### src/rtl/multiplier_block_buffer.sv
// ============================================================================
// Module   : multiplier_block_buffer
// Purpose  : Streaming 16x16 unsigned multiplier. It writes a block of 64
//            32-bit products into an external 64x32 two-port memory. On
//            request it replays the whole block in address order. Fill and
//            replay never overlap.
// Options  : MULT_OUTREG_EN - adds a product output register. Write latency
//            grows from 1 to 2 cycles after accept, and DRAIN lasts one
//            cycle longer.
// Revision : 1.0 - initial release
// ============================================================================
`default_nettype none

module multiplier_block_buffer (
  input  logic        CLK,
  input  logic        RST,
  input  logic        EN_mult,
  input  logic [15:0] mult_input0,
  input  logic [15:0] mult_input1,
  input  logic        EN_blockRead,
  input  logic [31:0] readMem_val,
  output logic        RDY_mult,
  output logic        EN_writeMem,
  output logic [5:0]  writeMem_addr,
  output logic [31:0] writeMem_val,
  output logic        EN_readMem,
  output logic [5:0]  readMem_addr,
  output logic        VALID_memVal,
  output logic [31:0] memVal_data
);

  localparam logic [5:0] LAST_ADDR = 6'd63;

  typedef enum logic [1:0] {
    S_FILL  = 2'd0,
    S_DRAIN = 2'd1,
    S_FULL  = 2'd2,
    S_READ  = 2'd3
  } state_t;

  state_t      state_q, state_d;
  logic        live_q;        // low during reset and for the first cycle after release
  logic [5:0]  fill_addr_q;   // address assigned to the next accepted pair
  logic [15:0] opa_q, opb_q;
  logic        s1_en_q;
  logic [5:0]  s1_addr_q;
  logic        rd_en_q;
  logic [5:0]  rd_addr_q;
  logic        valid_q;

  logic        w_accept;
  logic        w_last_write;
  logic        w_start_read;
  logic        w_read_done;
  logic [31:0] w_s1_prod;
  logic        w_wr_en;
  logic [5:0]  w_wr_addr;
  logic [31:0] w_wr_val;

  assign RDY_mult     = live_q && (state_q == S_FILL);
  assign w_accept     = EN_mult && RDY_mult;
  assign w_last_write = w_wr_en && (w_wr_addr == LAST_ADDR);
  assign w_start_read = (state_q == S_FULL) && EN_blockRead;
  // The last valid word is on the bus once the read strobe has dropped
  // while the valid flag is still high.
  assign w_read_done  = (state_q == S_READ) && !rd_en_q && valid_q;
  assign w_s1_prod    = {16'd0, opa_q} * {16'd0, opb_q};

  // State register.
  always_ff @(posedge CLK or posedge RST) begin
    if (RST) state_q <= S_FILL;
    else     state_q <= state_d;
  end

  // Next-state logic.
  always_comb begin
    state_d = state_q;
    case (state_q)
      S_FILL:  if (w_accept && (fill_addr_q == LAST_ADDR)) state_d = S_DRAIN;
      S_DRAIN: if (w_last_write) state_d = S_FULL;
      S_FULL:  if (w_start_read) state_d = S_READ;
      S_READ:  if (w_read_done) state_d = S_FILL;
      default: state_d = S_FILL;
    endcase
  end

  // Hold ready low for the first cycle after reset release.
  always_ff @(posedge CLK or posedge RST) begin
    if (RST) live_q <= 1'b0;
    else     live_q <= 1'b1;
  end

  // Capture operands and assign write addresses on each accept.
  always_ff @(posedge CLK or posedge RST) begin
    if (RST) begin
      fill_addr_q <= 6'd0;
      opa_q       <= 16'd0;
      opb_q       <= 16'd0;
      s1_en_q     <= 1'b0;
      s1_addr_q   <= 6'd0;
    end else begin
      s1_en_q <= w_accept;
      if (w_accept) begin
        opa_q       <= mult_input0;
        opb_q       <= mult_input1;
        s1_addr_q   <= fill_addr_q;
        fill_addr_q <= fill_addr_q + 6'd1;
      end
      if (w_read_done) fill_addr_q <= 6'd0;
    end
  end

`ifdef MULT_OUTREG_EN
  logic        s2_en_q;
  logic [5:0]  s2_addr_q;
  logic [31:0] prod_q;

  // Extra register stage on the product before it reaches the memory.
  always_ff @(posedge CLK or posedge RST) begin
    if (RST) begin
      s2_en_q   <= 1'b0;
      s2_addr_q <= 6'd0;
      prod_q    <= 32'd0;
    end else begin
      s2_en_q <= s1_en_q;
      if (s1_en_q) begin
        s2_addr_q <= s1_addr_q;
        prod_q    <= w_s1_prod;
      end
    end
  end

  assign w_wr_en   = s2_en_q;
  assign w_wr_addr = s2_addr_q;
  assign w_wr_val  = prod_q;
`else
  assign w_wr_en   = s1_en_q;
  assign w_wr_addr = s1_addr_q;
  assign w_wr_val  = w_s1_prod;
`endif

  // Replay sequencer: 64 read strobes, with valid trailing by one cycle.
  always_ff @(posedge CLK or posedge RST) begin
    if (RST) begin
      rd_en_q   <= 1'b0;
      rd_addr_q <= 6'd0;
      valid_q   <= 1'b0;
    end else begin
      valid_q <= rd_en_q;
      if (w_start_read) begin
        rd_en_q   <= 1'b1;
        rd_addr_q <= 6'd0;
      end else if (rd_en_q) begin
        if (rd_addr_q == LAST_ADDR) rd_en_q   <= 1'b0;
        else                        rd_addr_q <= rd_addr_q + 6'd1;
      end
      if (w_read_done) rd_addr_q <= 6'd0;
    end
  end

  assign EN_writeMem   = w_wr_en;
  assign writeMem_addr = w_wr_addr;
  assign writeMem_val  = w_wr_val;
  assign EN_readMem    = rd_en_q;
  assign readMem_addr  = rd_addr_q;
  assign VALID_memVal  = valid_q;
  assign memVal_data   = readMem_val;

endmodule

`default_nettype wire

### config.mk
export PLATFORM = ihp-sg13g2
export DESIGN_NAME = multiplier_block_buffer
export DESIGN_NICKNAME = d
export VERILOG_FILES = /design/src/rtl/multiplier_block_buffer.sv
export SDC_FILE = /design/constraint.sdc
export NUM_CORES = 1
export LEC_CHECK = 0
export ABC_CLOCK_PERIOD_IN_PS = 4820
export BUFFER_PORTS_ARGS = -buffer_cell sg13g2_buf_2
export CAP_MARGIN = 25
export CORE_ASPECT_RATIO = 0.6
export CORE_MARGIN = 20
export CORE_UTILIZATION = 35
export DETAILED_ROUTE_END_ITERATION = 16
export GPL_TIMING_DRIVEN = 1
export PLACE_DENSITY = 0.51
export SLEW_MARGIN = 5
export SYNTH_ARGS = -nofsm -noshare
export SYNTH_HDL_FRONTEND = slang
export SYNTH_SLANG_ARGS = --single-unit
### constraint.sdc
create_clock -name CLK -period 4.82 [get_ports CLK]
set_input_delay 0.482 -clock CLK [delete_from_list [all_inputs] [get_ports CLK]]
set_output_delay 0.482 -clock CLK [all_outputs]
set_load 0.01 [all_outputs]
== Word-level counts from Yosys, hierarchy flattened ==
Index checks and enable logic that the tools add are counted.

* Bits of input ports: 68
* Register bits after elaboration: 56
* Output and inout bits: 80
* Word-level logic and storage cells: 51

* Reductions and logical operators: 13
* Eq/ne operators: 11
* Muxes and demuxes: 14
* $mul: 1
* $add $sub $neg: 2

{| class="wikitable"
|+ Operator list
! operator !! number
|-
| 2-to-1 mux 6 bit || 6
|-
| multiplier 16 x 16 -> 32 bit || 1
|-
| == test 6 bit, second input constant || 3
|-
| adder 6 x 1 -> 6 bit, second input constant || 2
|-
| 2-to-1 mux 2 bit || 4
|-
| one-hot mux 2 bit (4 select lines) || 1
|-
| logical AND 1 bit || 7
|-
| != test 2 bit, second input constant || 3
|-
| == test 2 bit, second input constant || 2
|-
| AND reduction 4 bit || 1
|-
| 2-to-1 mux 1 bit || 3
|-
| != test 3 bit, second input constant || 1
|-
| nonzero test 3 bit || 1
|-
| == test 2 x 1 -> 1 bit, second input constant || 1
|-
| zero test 2 bit || 1
|-
| != test 2 x 1 -> 1 bit, second input constant || 1
|-
| AND reduction 2 bit || 1
|-
| nonzero test 2 bit || 1
|-
| zero test 1 bit || 1
|}

== Depth between registers and ports, before layout ==
Gate-level depths: netlist (run 1).

* Depth in word-level cells: 6
* Gate-level depth with buffers: 33
* Gate-level depth less buffers: 25

== Worst setup path before layout (run 1) ==
Ideal clock, no wire load.

* Path type: register to output
* Start point: register opa_q[7]
* End point: output port writeMem_val[27]
* Data arrival time: 3641 ps
* Required time: 4338 ps
* Stages on the path, launching flop included: 30
* Buffers on the path: 4
* Path slack: 697 ps
* Cell sequence: dfrbpq_1 > buf_4 > nand2_1 > xnor2_1 > xnor2_1 > xnor2_1 > xnor2_1 > buf_2 > xor2_1 > mux2_1 > or2_1 > xnor2_1 > xnor2_1 > nor2_1 > a221oi_1 > a221oi_1 > a221oi_1 > buf_2 > o21ai_1 > a21o_1 > a22oi_1 > buf_4 > o21ai_1 > a21oi_2 > nor2_2 > nor3_1 > o21ai_1 > nand4_1 > a221oi_1 > xor2_1

* Longest elaborated chain between the ends: 1

{| class="wikitable"
|+ Ends and longest elaborated chain
! what !! line !! text
|-
| from (decl) || 44 || <nowiki>logic [15:0] opa_q, opb_q;</nowiki>
|-
| from (signal assigned) || 104 || <nowiki>opa_q <= mult_input0;</nowiki>
|-
| multiplier 16 x 16 -> 32 bit || 67 || <nowiki>assign w_s1_prod = {16'd0, opa_q} * {16'd0, opb_q};</nowiki>
|-
| to (decl) || 25 || <nowiki>output logic [31:0] writeMem_val,</nowiki>
|}

Every way passes these cells.

== Worst setup path in the final report (run 1) ==
* Start point: register opa_q[1]
* End point: output port writeMem_val[9]

The elaborated chain is that of the path after synthesis.

==> results of run 1 <==
==> worst max-delay path, delay by kind of cell, from the launching register on <==
| family | cells | cell delay, ns |
|---|---|---|
| XOR/XNOR | 5 | 0.74 |
| AO/OA/AOI/OAI | 2 | 0.32 |
| flip-flops | 1 | 0.22 |
| buffers and inverters | 35 | 2.58 |
| AND/OR/NAND/NOR | 4 | 0.43 |
==> sequential cells by signal (all words and copies together) (netlist names), 2 cells and up <==
register       flops
fill_addr_q        6
readMem_addr       6
writeMem_addr      6
opb_q             16
opa_q             16
state_q            2
==> cell families (layout without fill, tap and decap cells) <==
family	after synthesis	count (layout)	share of synthesized area, %
buffers and inverters	293	569	9.832
muxes	44	44	3.106
DFF	56	56	10.67
AOI/OAI and AO/OA	447	447	17.42
and+or+nand+nor	1030	1030	33.76
xor gates and xnor gates	446	446	25.18
other	1	1	0.02823
==> synthesized netlist by cell type, drive strengths merged <==
cell type	number	share of area (%)
xnor2	317	18
nor2	166	4.7
nand3	53	1.9
dfrbpq	56	11
xor2	129	7.3
mux2	44	3.1
nor3	45	1.6
and4	6	0.34
a221oi	27	1.5
and2	84	3.0
nand3b	14	0.69
nor2b	38	1.3
tiehi	1	0.028
a21oi	131	4.7
nand2b	53	1.9
inv	62	1.3
nand4	37	1.6
a21o	48	2.4
a22oi	42	1.8
nand2	409	12
o21ai	199	7.0
or2	72	2.5
nor4	15	0.72
or3	9	0.44
and3	25	1.2
or4	4	0.23
buf	231	8.5
==> metrics by stage <==
stage / worst slack [ns] / hold slack [ns]
after global routing: -0.4969 / 0.3079
after detailed placement: -0.2181 / 0.2843
after global placement: -0.1522 / 0.2893
after floorplan: 0.6972 / 0.2246
after CTS: -0.08272 / 0.2940
final: -0.1217 / 0.2880
==> routing by layer <==
| layer | wire length [um] | vias up |
|---|---|---|
| Metal3 | 32070 | 224 |
| Metal5 | 0 | - |
| Metal4 | 1131 | 0 |
| Metal2 | 28310 | 6792 |
| Metal1 | - | 8167 |
==> final timing paths <==
| kind | from | to | slack (ns) | cells past startpoint |
|---|---|---|---|---|
| max reg2reg | state_q[1]$_DFFE_PP0P_ | opa_q[5]$_DFFE_PP0P_ | 3.02 | 7 |
| min | EN_readMem$_DFF_PP0_ | VALID_memVal$_DFF_PP0_ | 0.29 | 0 |
| min reg2reg | EN_readMem$_DFF_PP0_ | VALID_memVal$_DFF_PP0_ | 0.29 | 0 |
| max in group asynchronous | RST | fill_addr_q[0]$_DFFE_PP0P_ | 3.41 | 5 |
| max | opa_q[1]$_DFFE_PP0P_ | writeMem_val[9] | -0.12 | 46 |
| min in group asynchronous | RST | opa_q[1]$_DFFE_PP0P_ | 0.63 | 2 |
==> layout make-up <==
cell class | instances | share of cell area, %
tie cells | 1 | 0.02552
flip-flops and latches | 56 | 9.774
repair buffers | 498 | 14.98
inverters | 62 | 1.199
multi-input cells | 1967 | 72.59
clock buffers | 9 | 1.435
==> what timing repair did <==
item | in CTS | in global routing
endpoints found under the hold margin | 0 | 0
hold buffers | 0 | 0
setup endpoints to repair | 8 | 8
setup buffers | 79 | 63
pin swaps | 75 | 26
gates resized for setup | 81 | 19
==> results.cfg, run 1 <==
[sta]
max-slew-margin-rel_pct = 85.10
final_hold_viol_count = 0
timing.final.ws_setup_ns = -0.1217
worstMarginPinSlew_ns = 0.3735
rsz0062_at_grt = yes
finalWorstPathRequiredPeriod_ns = 4.942
timing.fmax_mhz = 202.4
post_route_fraction_of_the_period_consumed_by_the_critical_path_pct = 102.5
final_max_slew_viol_count = 0
finalClockSkew_ns = 0.003457
number_of_max_fanout_violations_in_the_final_report = 0
setup-tns-final_ns = -0.2361
setup-violations-final = 3

[floorplanning]
io-pin-count = 148
chipHeight_um = 249.9
core_area_um2 = 71330
std_cell_rows = 54
fp.dieW_um = 389.9
tapCellCount = 0
initial_core_util_pct = 36.04
dieArea_um2 = 97440

[critical_path]
timing.critical_path.to_type = output port
startpoint_class_of_the_critical_path = flip-flop
timing.setup.critical_path_class = flip-flop to output port
critical-path-top-cell-by-count = buf_1
largest_fanout_on_the_critical_path = 8
timing.critical_path.arrival_ns = 4.46
required_ns = 4.34
critical_path.max_stage_delay_ns = 0.22
critPathSlowestCell = dfrbpq_2

[final_layout]
most_common_cell_after_layout_fill_and_taps_aside = nand2_1
mostFrequentLayoutCells = 401 x nand2_1, 322 x buf_1, 317 x xnor2_1
area.sequential_um2 = 2780
area_delta_synth_final_pct = 10.62
multi_input_comb_area_um2 = 20640
fin_cells = 2593
final_design_area_no_fill_um2 = 28440
fin_nets = 2663
final_core_utilization_pct = 39.87
antenna-diode-count = 0
post_route_cells_drive_above_1_share_pct = 9.950
filler_cell_count = 4770

[placed_design]
gp_congestion = 0.5020
dp_cells = 2443
dp_hpwl_mm = 51.46
post_dp_cell_area_um2 = 26560
port-buffer-count = 83

[global_routing]
metal2_usage_pct = 15.84
grt_pass1_wl_mm = 94.95
globalRoutemetal3Util_pct = 15.54
antenna_found_initial = 0
grt_util_all_layers_pct = 7.890
grt.metal4_usage_pct = 0.1052
grt_pass1_vias = 15350
grt_start_max_net_pins = 9
grt-busiest-layer = Metal2
global_route.overflow_total = 0

[clocking]
cts.clk_slew.worst_paths_ns = 0.03
clkLatencyLatePin_ns = 0.17
clock_sinks = 56
clk_root_buf = buf_16
cts.htree.levels = 3
cts_buffer_depth = 2
tritoncts = done
numCtsBuffers = 9

[hold_path]
worst_hold_path_class = flip-flop to flip-flop

[yosys]
syn-cell-area_um2 = 25710
ys_warn_count = 1
synth.avg_cell_area_um2 = 11.10
yosys_register_bits = 56
net_count_of_the_mapped_netlist = 2385
syn_inst = 2317
netlist-cell-type-count = 37
synth_seq_area_share_pct = 10.67

[routing]
detailedRoute.firstIterationViolations = 631
detailedRoute.firstPassIterationCount = 5
dr_total_vias = 15180
route.detailed.drc = 0
wirelength_per_cell_um = 23.72
viasPerCell = 5.855
post_route_wl_mm = 61.51
antenna_left = 0

[outcome]
violations = negative setup slack
result_of_the_run = finished with violations

[job]
max_cap_viol_count = 0
Power of run 1 is left out: the tool's default activity adds up to more than one toggle a clock period on the data nets, which glitch-free logic cannot reach.
==> inputs of run 2 (changes only) <==
Settings changed: CORE_UTILIZATION 35 to 64, PLACE_DENSITY 0.51 to not set, PLACE_DENSITY_LB_ADDON set to 0.05.
==> run 2 against run 1 <==
The flow still finishes with violations (negative setup slack). Global-route usage grew 4.7 points. Non-clock buffer count shrank 21. Critical path depth shrank 10. Final cell count shrank 0.81%. Die area shrank 40%. First-iteration DRC count grew 39%. Clock skew shrank 0.0011 ns. Sequential share of layout area grew 0.090 points. Largest cell class unchanged.
==> results.cfg, run 2 (synthesized netlist as in run 1, its figures left out) <==
[hold_path]
min_to = VALID_memVal$_DFF_PP0_
worst_hold_path_class = flip-flop to flip-flop
hold_path_startpoint = EN_readMem$_DFF_PP0_
worst_hold_path.num_cells = 0

[routing]
detailedRoute.firstPassIterationCount = 5
viasPerCell = 6.192
post_route_wl_mm = 59.09
detailedRoute.firstIterationViolations = 880
antenna_left = 0
routed-wl-metal3_mm = 28.80
dr_total_vias = 15930
wirelength_per_cell_um = 22.97
metal2Wirelength_mm = 27.13
metal4WireLength_mm = 3.097
route.detailed.drc = 0

[critical_path]
r2r_cells = 6
crit-reg2reg-capture = opa_q[3]$_DFFE_PP0P_
cpLargestDelayFamily = buffers and inverters
critical_path.max_stage_delay_ns = 0.20
setup_slack_reg_to_reg_ns = 3.20
cp_num_cells = 36
timing.critical_path.arrival_ns = 4.55
timing.setup.critical_path_class = flip-flop to output port
critPathSlowestCell = dfrbpq_2
critical-path-top-cell-by-count = buf_1
timing.critical_path.to_type = output port
cp_num_buf_inv = 12
timing.rr.start = state_q[1]$_DFFE_PP0P_
largest_fanout_on_the_critical_path = 7
required_ns = 4.34
startpoint_class_of_the_critical_path = flip-flop

[final_layout]
layout_top_registers = opa_q: 16 flops, opb_q: 16 flops
fin_nets = 2642
fin_cells = 2572
area_delta_synth_final_pct = 9.330
post_route_cells_drive_above_1_share_pct = 10.54
mostFrequentLayoutCells = 401 x nand2_1, 317 x xnor2_1, 302 x buf_1
antenna-diode-count = 0
final_design_area_no_fill_um2 = 28110
most_common_cell_after_layout_fill_and_taps_aside = nand2_1

[placed_design]
gp_congestion = 0.5431
port-buffer-count = 83
post_dp_cell_area_um2 = 25740
dp_hpwl_mm = 46.76
dp_cells = 2362

[floorplanning]
std_cell_rows = 40
core_area_um2 = 39050
dieArea_um2 = 58330
chipHeight_um = 195.2
tapCellCount = 0
io-pin-count = 148
initial_core_util_pct = 65.84
fp.dieW_um = 298.7

[sta]
final_hold_viol_count = 0
number_of_max_fanout_violations_in_the_final_report = 0
setup-violations-final = 6
timing.final.ws_setup_ns = -0.2130
post_route_fraction_of_the_period_consumed_by_the_critical_path_pct = 104.4
rsz0062_at_grt = yes
finalClockSkew_ns = 0.002316
max-slew-margin-rel_pct = 82.88
timing.fmax_mhz = 198.7
worstMarginPinSlew_ns = 0.4292
final_max_slew_viol_count = 0
finalWorstPathRequiredPeriod_ns = 5.033

[global_routing]
grt_pass1_vias = 15320
grt_util_all_layers_pct = 12.62
grt_start_max_net_pins = 9
grt_pass1_wl_mm = 91.76
antenna_found_initial = 0
global_route.overflow_total = 0

[clocking]
tritoncts = done
cts_hold_repair.buffers = 0
cts.htree.levels = 3
clkLatencyLatePin_ns = 0.18
cts.clk_slew.worst_paths_ns = 0.03
cts_buffer_depth = 2
clock_sinks = 56
clk_root_buf = buf_8
numCtsBuffers = 9

[outcome]
result_of_the_run = finished with violations
violations = negative setup slack

[job]
max_cap_viol_count = 0
==> run 2: what timing repair did <==
| item | in CTS | in global routing |
|---|---|---|
| pin swaps | 113 | 82 |
| setup buffers | 155 | 60 |
| endpoints found under the setup margin | 9 | 13 |
| resized for setup | 89 | 52 |
==> run 2: routing by layer <==
layer,share of wire [%],up-vias,track usage (%)
Metal1,-,8120,-
Metal2,46,7146,27.77
Metal3,49,651,22.94
Metal4,5.2,9,0.2123
Metal5,0.11,-,0
==> run 2: cell type report <==
class | count | area (um^2)
Multi-Input combinational cell | 1967 | 20720
Timing Repair Buffer | 477 | 4055
Fill cell | 2023 | 10940
Sequential cell | 56 | 2772
Tie cell | 1 | 7.258
Clock buffer | 9 | 212.3
Inverter | 62 | 341.1
==> run 2: worst max path at each step <==
stage / startpoint / to
after floorplan: opa_q[7]$_DFFE_PP0P_ / writeMem_val[27]
after global placement: opa_q[1]$_DFFE_PP0P_ / writeMem_val[26]
after detailed placement: opa_q[2]$_DFFE_PP0P_ / writeMem_val[28]
after CTS: opa_q[2]$_DFFE_PP0P_ / writeMem_val[27]
after global routing: opb_q[6]$_DFFE_PP0P_ / writeMem_val[28]
final: opa_q[2]$_DFFE_PP0P_ / writeMem_val[27]
==> run 2: stage by stage <==
step                      hold slack, ns  setup slack (ns)  util [%]  setup TNS (ns)
after detailed placement          0.2956           -0.3138     65.92          -1.542
final                             0.3060           -0.2130     71.98         -0.9254
after global placement            0.2919          -0.09616     65.90         -0.3122
after CTS                         0.3021          -0.06098     70.49        -0.09974
after floorplan                   0.2246            0.6972         -               0
after global routing              0.3291           -0.4793     71.98          -3.332
Power of run 2 is left out for the same reason.
